[src/rtl/pipe_elastic_stage.sv]
// Elastic pipeline register with valid/ready handshake, optional 2-entry skid
// buffer, synchronous flush and a saturating stall-cycle counter.
module pipe_elastic_stage #(
    parameter int unsigned DATA_W = 128,
    parameter int unsigned CTRL_W = 24,
    parameter int unsigned SKID   = 1,
    parameter int unsigned CNT_W  = 16
) (
    input  logic              clk,
    input  logic              rst,
    input  logic              flush,
    input  logic              in_valid,
    output logic              in_ready,
    input  logic [DATA_W-1:0] in_data,
    input  logic [CTRL_W-1:0] in_ctrl,
    output logic              out_valid,
    input  logic              out_ready,
    output logic [DATA_W-1:0] out_data,
    output logic [CTRL_W-1:0] out_ctrl,
    output logic [CNT_W-1:0]  stall_cnt,
    input  logic              cnt_clr
);

    typedef enum logic [1:0] {
        EMPTY     = 2'd0,
        FULL      = 2'd1,
        SKID_FULL = 2'd2
    } state_t;

    localparam logic [CNT_W-1:0] CNT_MAX = {CNT_W{1'b1}};

    state_t            state_q, state_d;
    logic [DATA_W-1:0] main_data_q, main_data_d;
    logic [CTRL_W-1:0] main_ctrl_q, main_ctrl_d;
    logic [DATA_W-1:0] skid_data_q, skid_data_d;
    logic [CTRL_W-1:0] skid_ctrl_q, skid_ctrl_d;
    logic              out_valid_d;
    logic              in_ready_q, in_ready_d;
    logic [CNT_W-1:0]  stall_cnt_d;
    logic              acc;
    logic              emt;

    // With the skid buffer in_ready is a flop; without it, it looks through to out_ready.
    assign in_ready = (SKID != 0) ? in_ready_q : (!out_valid | out_ready);
    assign acc      = in_valid & in_ready;
    assign emt      = out_valid & out_ready;
    assign out_data = main_data_q;
    assign out_ctrl = main_ctrl_q;

    // State register and payload storage
    always_ff @(posedge clk or posedge rst) begin
        if (rst) begin
            state_q     <= EMPTY;
            main_data_q <= '0;
            main_ctrl_q <= '0;
            skid_data_q <= '0;
            skid_ctrl_q <= '0;
            out_valid   <= 1'b0;
            in_ready_q  <= 1'b1;
            stall_cnt   <= '0;
        end else begin
            state_q     <= state_d;
            main_data_q <= main_data_d;
            main_ctrl_q <= main_ctrl_d;
            skid_data_q <= skid_data_d;
            skid_ctrl_q <= skid_ctrl_d;
            out_valid   <= out_valid_d;
            in_ready_q  <= in_ready_d;
            stall_cnt   <= stall_cnt_d;
        end
    end

    // Next-state, payload movement and counter update
    always_comb begin
        state_d     = state_q;
        main_data_d = main_data_q;
        main_ctrl_d = main_ctrl_q;
        skid_data_d = skid_data_q;
        skid_ctrl_d = skid_ctrl_q;

        case (state_q)
            EMPTY: begin
                if (acc) begin
                    state_d     = FULL;
                    main_data_d = in_data;
                    main_ctrl_d = in_ctrl;
                end
            end
            FULL: begin
                if (acc && emt) begin
                    main_data_d = in_data;
                    main_ctrl_d = in_ctrl;
                end else if (emt) begin
                    state_d     = EMPTY;
                    main_ctrl_d = '0;
                end else if (acc && (SKID != 0)) begin
                    state_d     = SKID_FULL;
                    skid_data_d = in_data;
                    skid_ctrl_d = in_ctrl;
                end
            end
            SKID_FULL: begin
                if (emt) begin
                    state_d     = FULL;
                    main_data_d = skid_data_q;
                    main_ctrl_d = skid_ctrl_q;
                    skid_ctrl_d = '0;
                end
            end
            default: begin
                state_d     = EMPTY;
                main_ctrl_d = '0;
                skid_ctrl_d = '0;
            end
        endcase

        // Flush discards everything, including a same-cycle accept; data is kept.
        if (flush) begin
            state_d     = EMPTY;
            main_data_d = main_data_q;
            main_ctrl_d = '0;
            skid_data_d = skid_data_q;
            skid_ctrl_d = '0;
        end

        out_valid_d = (state_d != EMPTY);
        in_ready_d  = (state_d != SKID_FULL);

        stall_cnt_d = stall_cnt;
        if (cnt_clr) begin
            stall_cnt_d = '0;
        end else if (out_valid && !out_ready && (stall_cnt != CNT_MAX)) begin
            stall_cnt_d = stall_cnt + CNT_W'(1);
        end
    end

endmodule

[config.mk]
export PLATFORM = ihp-sg13g2
export DESIGN_NAME = pipe_elastic_stage
export DESIGN_NICKNAME = d
export VERILOG_FILES = /design/src/rtl/pipe_elastic_stage.sv
export SDC_FILE = /design/constraint.sdc
export NUM_CORES = 1
export LEC_CHECK = 0
export BUFFER_PORTS_ARGS = -buffer_cell sg13g2_buf_2
export CAP_MARGIN = 20
export CELL_PAD_IN_SITES_DETAIL_PLACEMENT = 1
export CELL_PAD_IN_SITES_GLOBAL_PLACEMENT = 2
export CORE_ASPECT_RATIO = 0.5
export CORE_MARGIN = 30
export CORE_UTILIZATION = 35
export DETAILED_ROUTE_END_ITERATION = 8
export PLACE_DENSITY = 0.84
export SLEW_MARGIN = 20
export SYNTH_ARGS = -nofsm -noshare
export SYNTH_HDL_FRONTEND = slang
export SYNTH_SLANG_ARGS = --single-unit
[constraint.sdc]
create_clock -name clk -period 6.2 [get_ports clk]
set_input_delay 0.62 -clock clk [delete_from_list [all_inputs] [get_ports clk]]
set_output_delay 0.62 -clock clk [all_outputs]
set_load 0.05 [all_outputs]
==> metrics, run 1 <==
status=complete, no violations; # Taps=0; GP Congestion=0.469; Layout area overhead=17.6%; clock latency on the worst-skew pair=0.28 ns; sw frac=25.8%; post-route cell area=0.0351 mm²; clock tree buffer depth=3; ant diodes=0; post-CTS resize count=0; Reg power frac=52.5%; compound-cell area share of the yosys netlist=10.2%; clk slew on worst S/H paths=0.03 ns; chip height=266 µm; most common cell after layout, fill and taps aside=nor2_1; Cell Pwr Density=216 mW/mm²; largest net degree at the start of global routing=9; max-fanout violation count=0; Reg area=0.0159 mm²; CTS root buffer=buf_16; initial core utilization=35.4%; vias post-DR=13200; hpwl dp=62300 µm; xor-xnor portion of the synthesized cell area=0%; period utilization=37.3%; mux cell area share after synthesis=15.8%; Critical Path Start=out_ready; Logic pwr share=20.9%; commonest non-fill, non-tap cells in the layout=396 x nor2_1, 327 x buf_2, 324 x dfrbpq_1; Hold Crit Class=reg2reg; Psw=1950 µW; Tot Pwr=7570 µW; die area=0.126 mm²; post-layout min period=2.32 ns; worst slew pin tran=0.434 ns; CP endpoint kind=flop; global route total overflow=0; top_reg_cell synth=dfrbpq_1; nets=2138; Avg Cell Area, Syn=19.7 µm²; Metal4 WL post-DR=1720 µm; syn_nets=1672; Critical Path End=out_data[70]$_DFFE_PP0P_; Max Transition Viols Final=0; CP required=6.34 ns; number of port buffers=327; Die Wd=473 µm; Crit Path Category=in2reg; RSZ-0062 raised after global routing=no; Post-Place Setup Slack=3.55 ns; H-tree Lvls=3; placed instance area=0.0325 mm²; final setup vio count=0; Reg-to-Reg End=out_data[47]$_DFFE_PP0P_; DRC viols=0; part of the power in the clock network=26.6%; R2R depth=9; post-synthesis simple-gate area fraction=13.1%; number of routed nets with antenna violations=0; area of the multi-input gates=0.0116 mm²; FF-to-FF Start=state_q[1]$_DFF_PP0_; Crit Path Max Fanout=8; vias in the first global route=14200; largest family of logic cells by synthesized area=multiplexers; Final WS setup=3.88 ns; register bit total from synthesis=324; vias per inst=6.62; Peak VDD IR=0.00383 V; worst clock skew=0.00605 ns; DRT Metal2 WL=48800 µm; share of layout cells above drive strength 1=19.9%; register area share after synthesis=53.3%; initial drt markers=752; drt pass-1 iters=5; antenna violations before repair=0; FILL cells=5613; slew margin rel.=82.7%; Leak=3.13 µW; I/O pin cnt=328; first-pass GRT wire length=114000 µm; CTS tree=done; setup TNS=0 ns; Final Non-Filler Cells=1986; Syn Inst Count=1514; CTS Hold Buffers Added=0; post-CTS setup buffer count=0; final hold vios=0; Metal3 routed WL=27300 µm; startpoint types=input port; Rows=54; Cells after DPL=1928; CORE AREA=0.0842 mm²; internal power component=5620 µW; Mapped Area=0.0298 mm²; warning count from the yosys run=1; Total GRT Usage=7.82%; flop-to-flop setup slack=4.01 ns; # Max-Cap Violations=0; Sink Count=324; Cell variety after synth=33; CTS buffer count=50; CP arrival=2.45 ns; FMAX=432 MHz; Detailed Route WL=77900 µm; Routed WL per cell=39.2 µm
[critical path, cell delays in order]
cell      delay, ns
buf_2          0.08
nand2_2        0.10
mux2_1         0.21
o21ai_1        0.38
buf_1          0.26
buf_1          0.18
buf_1          0.14
buf_1          0.16
buf_1          0.20
a221oi_1       0.11
[sequential cells by signal, indices dropped and copies added (netlist names)]
signal       count
in_ready         1
state_q          2
skid_data_q    128
out_data       128
skid_ctrl_q     24
out_ctrl        24
out_valid        1
stall_cnt       16
[how the worst min path moves through the flow]
stage / start / endpoint / slack [ns] / cells after the start
after floorplan: skid_ctrl_q[0]$_DFFE_PP0P_ / skid_ctrl_q[0]$_DFFE_PP0P_ / 0.28 / 2
after global placement: skid_ctrl_q[11]$_DFFE_PP0P_ / skid_ctrl_q[11]$_DFFE_PP0P_ / 0.29 / 2
after detailed placement: skid_ctrl_q[17]$_DFFE_PP0P_ / skid_ctrl_q[17]$_DFFE_PP0P_ / 0.29 / 2
after CTS: skid_ctrl_q[11]$_DFFE_PP0P_ / skid_ctrl_q[11]$_DFFE_PP0P_ / 0.30 / 2
after global routing: skid_ctrl_q[13]$_DFFE_PP0P_ / skid_ctrl_q[13]$_DFFE_PP0P_ / 0.31 / 2
final: skid_ctrl_q[16]$_DFFE_PP0P_ / skid_ctrl_q[16]$_DFFE_PP0P_ / 0.30 / 2
[synthesized netlist by cell type, types with 3 or more instances]
cell      instances  area, µm²
a21oi_1          14        127
a221oi_1        176       2550
and2_1            4       36.3
buf_1            61        443
buf_16           11        499
buf_2            33        299
buf_4            12        174
buf_8            23        543
dfrbpq_1        324      15900
inv_1            58        316
mux2_1          260       4720
nand2_1          28        203
nand2b_1          3       27.2
nand3_1          30        272
nand4_1           4       43.5
nor2_1          396       2870
nor2b_1           6       54.4
nor3_1           11       99.8
nor4_2            3       65.3
o21ai_1          38        345
[power groups by stage]
stage / logic (µW) / registers (µW) / clock network, µW
2_1_floorplan: 685 / 4390 / 0
3_3_place_gp: 1560 / 3970 / 0
3_5_place_dp: 1600 / 3990 / 0
4_1_cts: 1600 / 3980 / 2030
5_1_grt: 1700 / 4030 / 2100
6_report: 1580 / 3970 / 2010
[stage by stage]
step	hold slack, ns	util [%]
after floorplan	0.277	-
after global placement	0.287	38.6
after detailed placement	0.290	38.6
after CTS	0.300	41.7
after global routing	0.310	41.7
final	0.297	41.7
[per-layer routing]
layer   global-route usage [%]  share of wire [%]  vias to the layer above
Metal3                    10.2                 35                      212
Metal1                       -                  -                     6570
Metal5                       0              0.030                        -
Metal4                   0.202                2.2                        4
Metal2                    22.3                 63                     6364
[cells by family (layout without fill, tap and decap cells)]
family	Yosys count	count (layout)
muxes	260	260
buffers and inverters	199	671
DFF	324	324
AOI/OAI and AO/OA	229	229
and+or+nand+nor	502	502
[area by class of cell]
type,instances,area share [%]
clock buffer,57,7.37
clock inverter,1,0.0311
inverter,59,0.937
multi-input combinational,991,33.2
sequential,324,45.3
timing repair buffer,554,13.2
Note: power is estimated with default switching activity, not from simulation.
==> run 2, diff against run 1 <==
clock period = 2.12 ns   (was 6.2 ns; I/O delays follow)
==> run 2 against run 1 <==
  * Sequential cell count stayed put
  * Sequential share of layout area fell by 0.52 points
  * Design area grew 1.2%
  * Wire length increased by 2.9%
  * Die area stayed put
  * Worst hold slack lost 0.19 ns
  * Critical path type is now reg2reg
==> metrics, run 2 (synthesis gave the netlist of run 1 again) <==
Die Wd=473 µm (unchanged); CTS buffer count=50 (unchanged); CP required=2.24 ns (-4.10 ns); Worst Hold End=stall_cnt[7]$_DFFE_PP0P_; worst slew pin tran=0.467 ns (+0.0335 ns); part of the power in the clock network=26.4% (-0.2 points); # Taps=0 (unchanged); worst clock skew=0.00482 ns (-0.00123 ns); Post-Place Setup Slack=0.475 ns (-3.08 ns); Detailed Route WL=80100 µm (+2.9%); number of port buffers=327 (unchanged); crit path max-delay cell type=nand2b_1; Worst Hold Depth=2 (unchanged); FILL cells=5575 (-0.68%); hold_sp=cnt_clr; Psw=5730 µW (+190%); Worst path depth=7 (-3); Peak VDD IR=0.0122 V (+220%); vias per inst=6.66 (+0.53%); chip height=266 µm (unchanged); drt pass-1 iters=5 (unchanged); final hold vios=0 (unchanged); clk slew on worst S/H paths=0.03 ns (about the same); Reg area=0.0159 mm² (unchanged); final setup vio count=0 (unchanged); Max Transition Viols Final=0 (unchanged); post-CTS resize count=0 (unchanged); Total GRT Usage=7.99% (+0.17 points); CTS root buffer=buf_16; setup TNS=0 ns (unchanged); CP cell instances=nand2b_1, buf_4, buf_4, buf_1, mux2_1, nor2_1, a221oi_1; max-fanout violation count=0 (unchanged); DRC viols=0 (unchanged); global route total overflow=0 (unchanged); clock latency on the worst-skew pair=0.28 ns (about the same); initial core utilization=35.4% (unchanged); CORE AREA=0.0842 mm² (unchanged); vias post-DR=13400 (+2.2%); status=complete, no violations; clock tree buffer depth=3 (unchanged); number of routed nets with antenna violations=0 (unchanged); Rows=54 (unchanged); startpoint types=flop; commonest non-fill, non-tap cells in the layout=396 x nor2_1, 342 x buf_2, 324 x dfrbpq_1; Critical Path Start=state_q[1]$_DFF_PP0_; internal power component=16500 µW (+190%); nets=2171 (+1.5%); Hold Crit Class=in2reg; ant diodes=0 (unchanged); CP Buf/Inv Count=3 (-3); Reg power frac=52.3% (-0.2 points); slew margin rel.=81.4% (-1.3 points); H-tree Lvls=3 (unchanged); first-pass GRT wire length=115000 µm (+1.7%); antenna violations before repair=0 (unchanged); Routed WL per cell=39.7 µm (+1.2%); Layout area overhead=19.0%; Final WS setup=0.489 ns (-3.40 ns); I/O pin cnt=328 (unchanged); share of layout cells above drive strength 1=20.9% (+0.96 points); GP Congestion=0.479 (+2.3%); Cell Pwr Density=626 mW/mm² (+190%); CP delay by family, top=buffers and inverters; Post-Route Utilization=42.1% (+0.48 points); vias in the first global route=14200 (-0.11%); die area=0.126 mm² (unchanged); most common cell after layout, fill and taps aside=nor2_1; CTS Hold Buffers Added=0 (unchanged); R2R depth=7 (-2); largest net degree at the start of global routing=9 (unchanged); sw frac=25.8% (+0.048 points); CP arrival=1.75 ns (-0.70 ns); Crit Path Max Fanout=8 (unchanged); CTS tree=done; # Max-Cap Violations=0 (unchanged); Logic pwr share=21.4% (+0.5 points); hpwl dp=64000 µm (+2.7%); post-CTS setup buffer count=0 (unchanged); hold slack=0.106 ns (-0.191 ns); RSZ-0062 raised after global routing=no; initial drt markers=913 (+21%); flop-to-flop setup slack=0.49 ns (-3.52 ns); Crit path top cell by count=buf_4; post-layout min period=1.63 ns; Sink Count=324 (unchanged); Crit Path Category=reg2reg; CP endpoint kind=flop; area of the multi-input gates=0.0116 mm² (unchanged); period utilization=76.9%; FMAX=613 MHz; FF-to-FF Start=state_q[1]$_DFF_PP0_; CP peak stage delay=0.30 ns (-0.08 ns); Leak=3.11 µW (-0.68%); Reg-to-Reg End=out_data[41]$_DFFE_PP0P_
[run 2: cell types whose count changed in the layout (fill, tap and decap cells not counted), sizes merged]
cell / before / now
buf: 611 / 644
[run 2: power by group through the flow]
stage	clock, µW	combinational [µW]	sequential (µW)
floorplan	0	2000	12800
CTS	5890	4790	11600
detailed placement	0	4770	11600
global route	6110	5060	11800
global placement	0	4660	11600
finish	5860	4740	11600
[run 2: cell type report]
class                           instances  area share [%]
Inverter                               59           0.936
Timing Repair Buffer                  587            14.1
Clock buffer                           57            7.29
Multi-Input combinational cell        991            32.8
Sequential cell                       324            44.8
Clock inverter                          1          0.0307
[run 2: per-stage QoR]
stage                     power [µW]  cells  cell area (µm²)
after floorplan                14800   1514            29800
after global placement         16200   1961            32900
after detailed placement       16400   1961            32900
after CTS                      22300   2019            35500
after global routing           22900   2019            35500
final                          22200   2019            35500
[run 2: how the worst max path moves through the flow]
stage | to | slack, ns
2_1_floorplan | in_ready$_DFF_PP1_ | 0.29
3_3_place_gp | out_data[16]$_DFFE_PP0P_ | 0.55
3_5_place_dp | out_data[16]$_DFFE_PP0P_ | 0.47
4_1_cts | out_data[41]$_DFFE_PP0P_ | 0.40
5_1_grt | out_data[16]$_DFFE_PP0P_ | 0.30
6_report | out_data[41]$_DFFE_PP0P_ | 0.49
[run 2: per-layer routing]
metal | up-vias | global-route usage (%) | routed length (µm)
Metal5 | - | 0 | 30
Metal1 | 6640 | - | -
Metal4 | 3 | 0.317 | 2140
Metal3 | 189 | 9.89 | 27200
Metal2 | 6608 | 23.3 | 50800
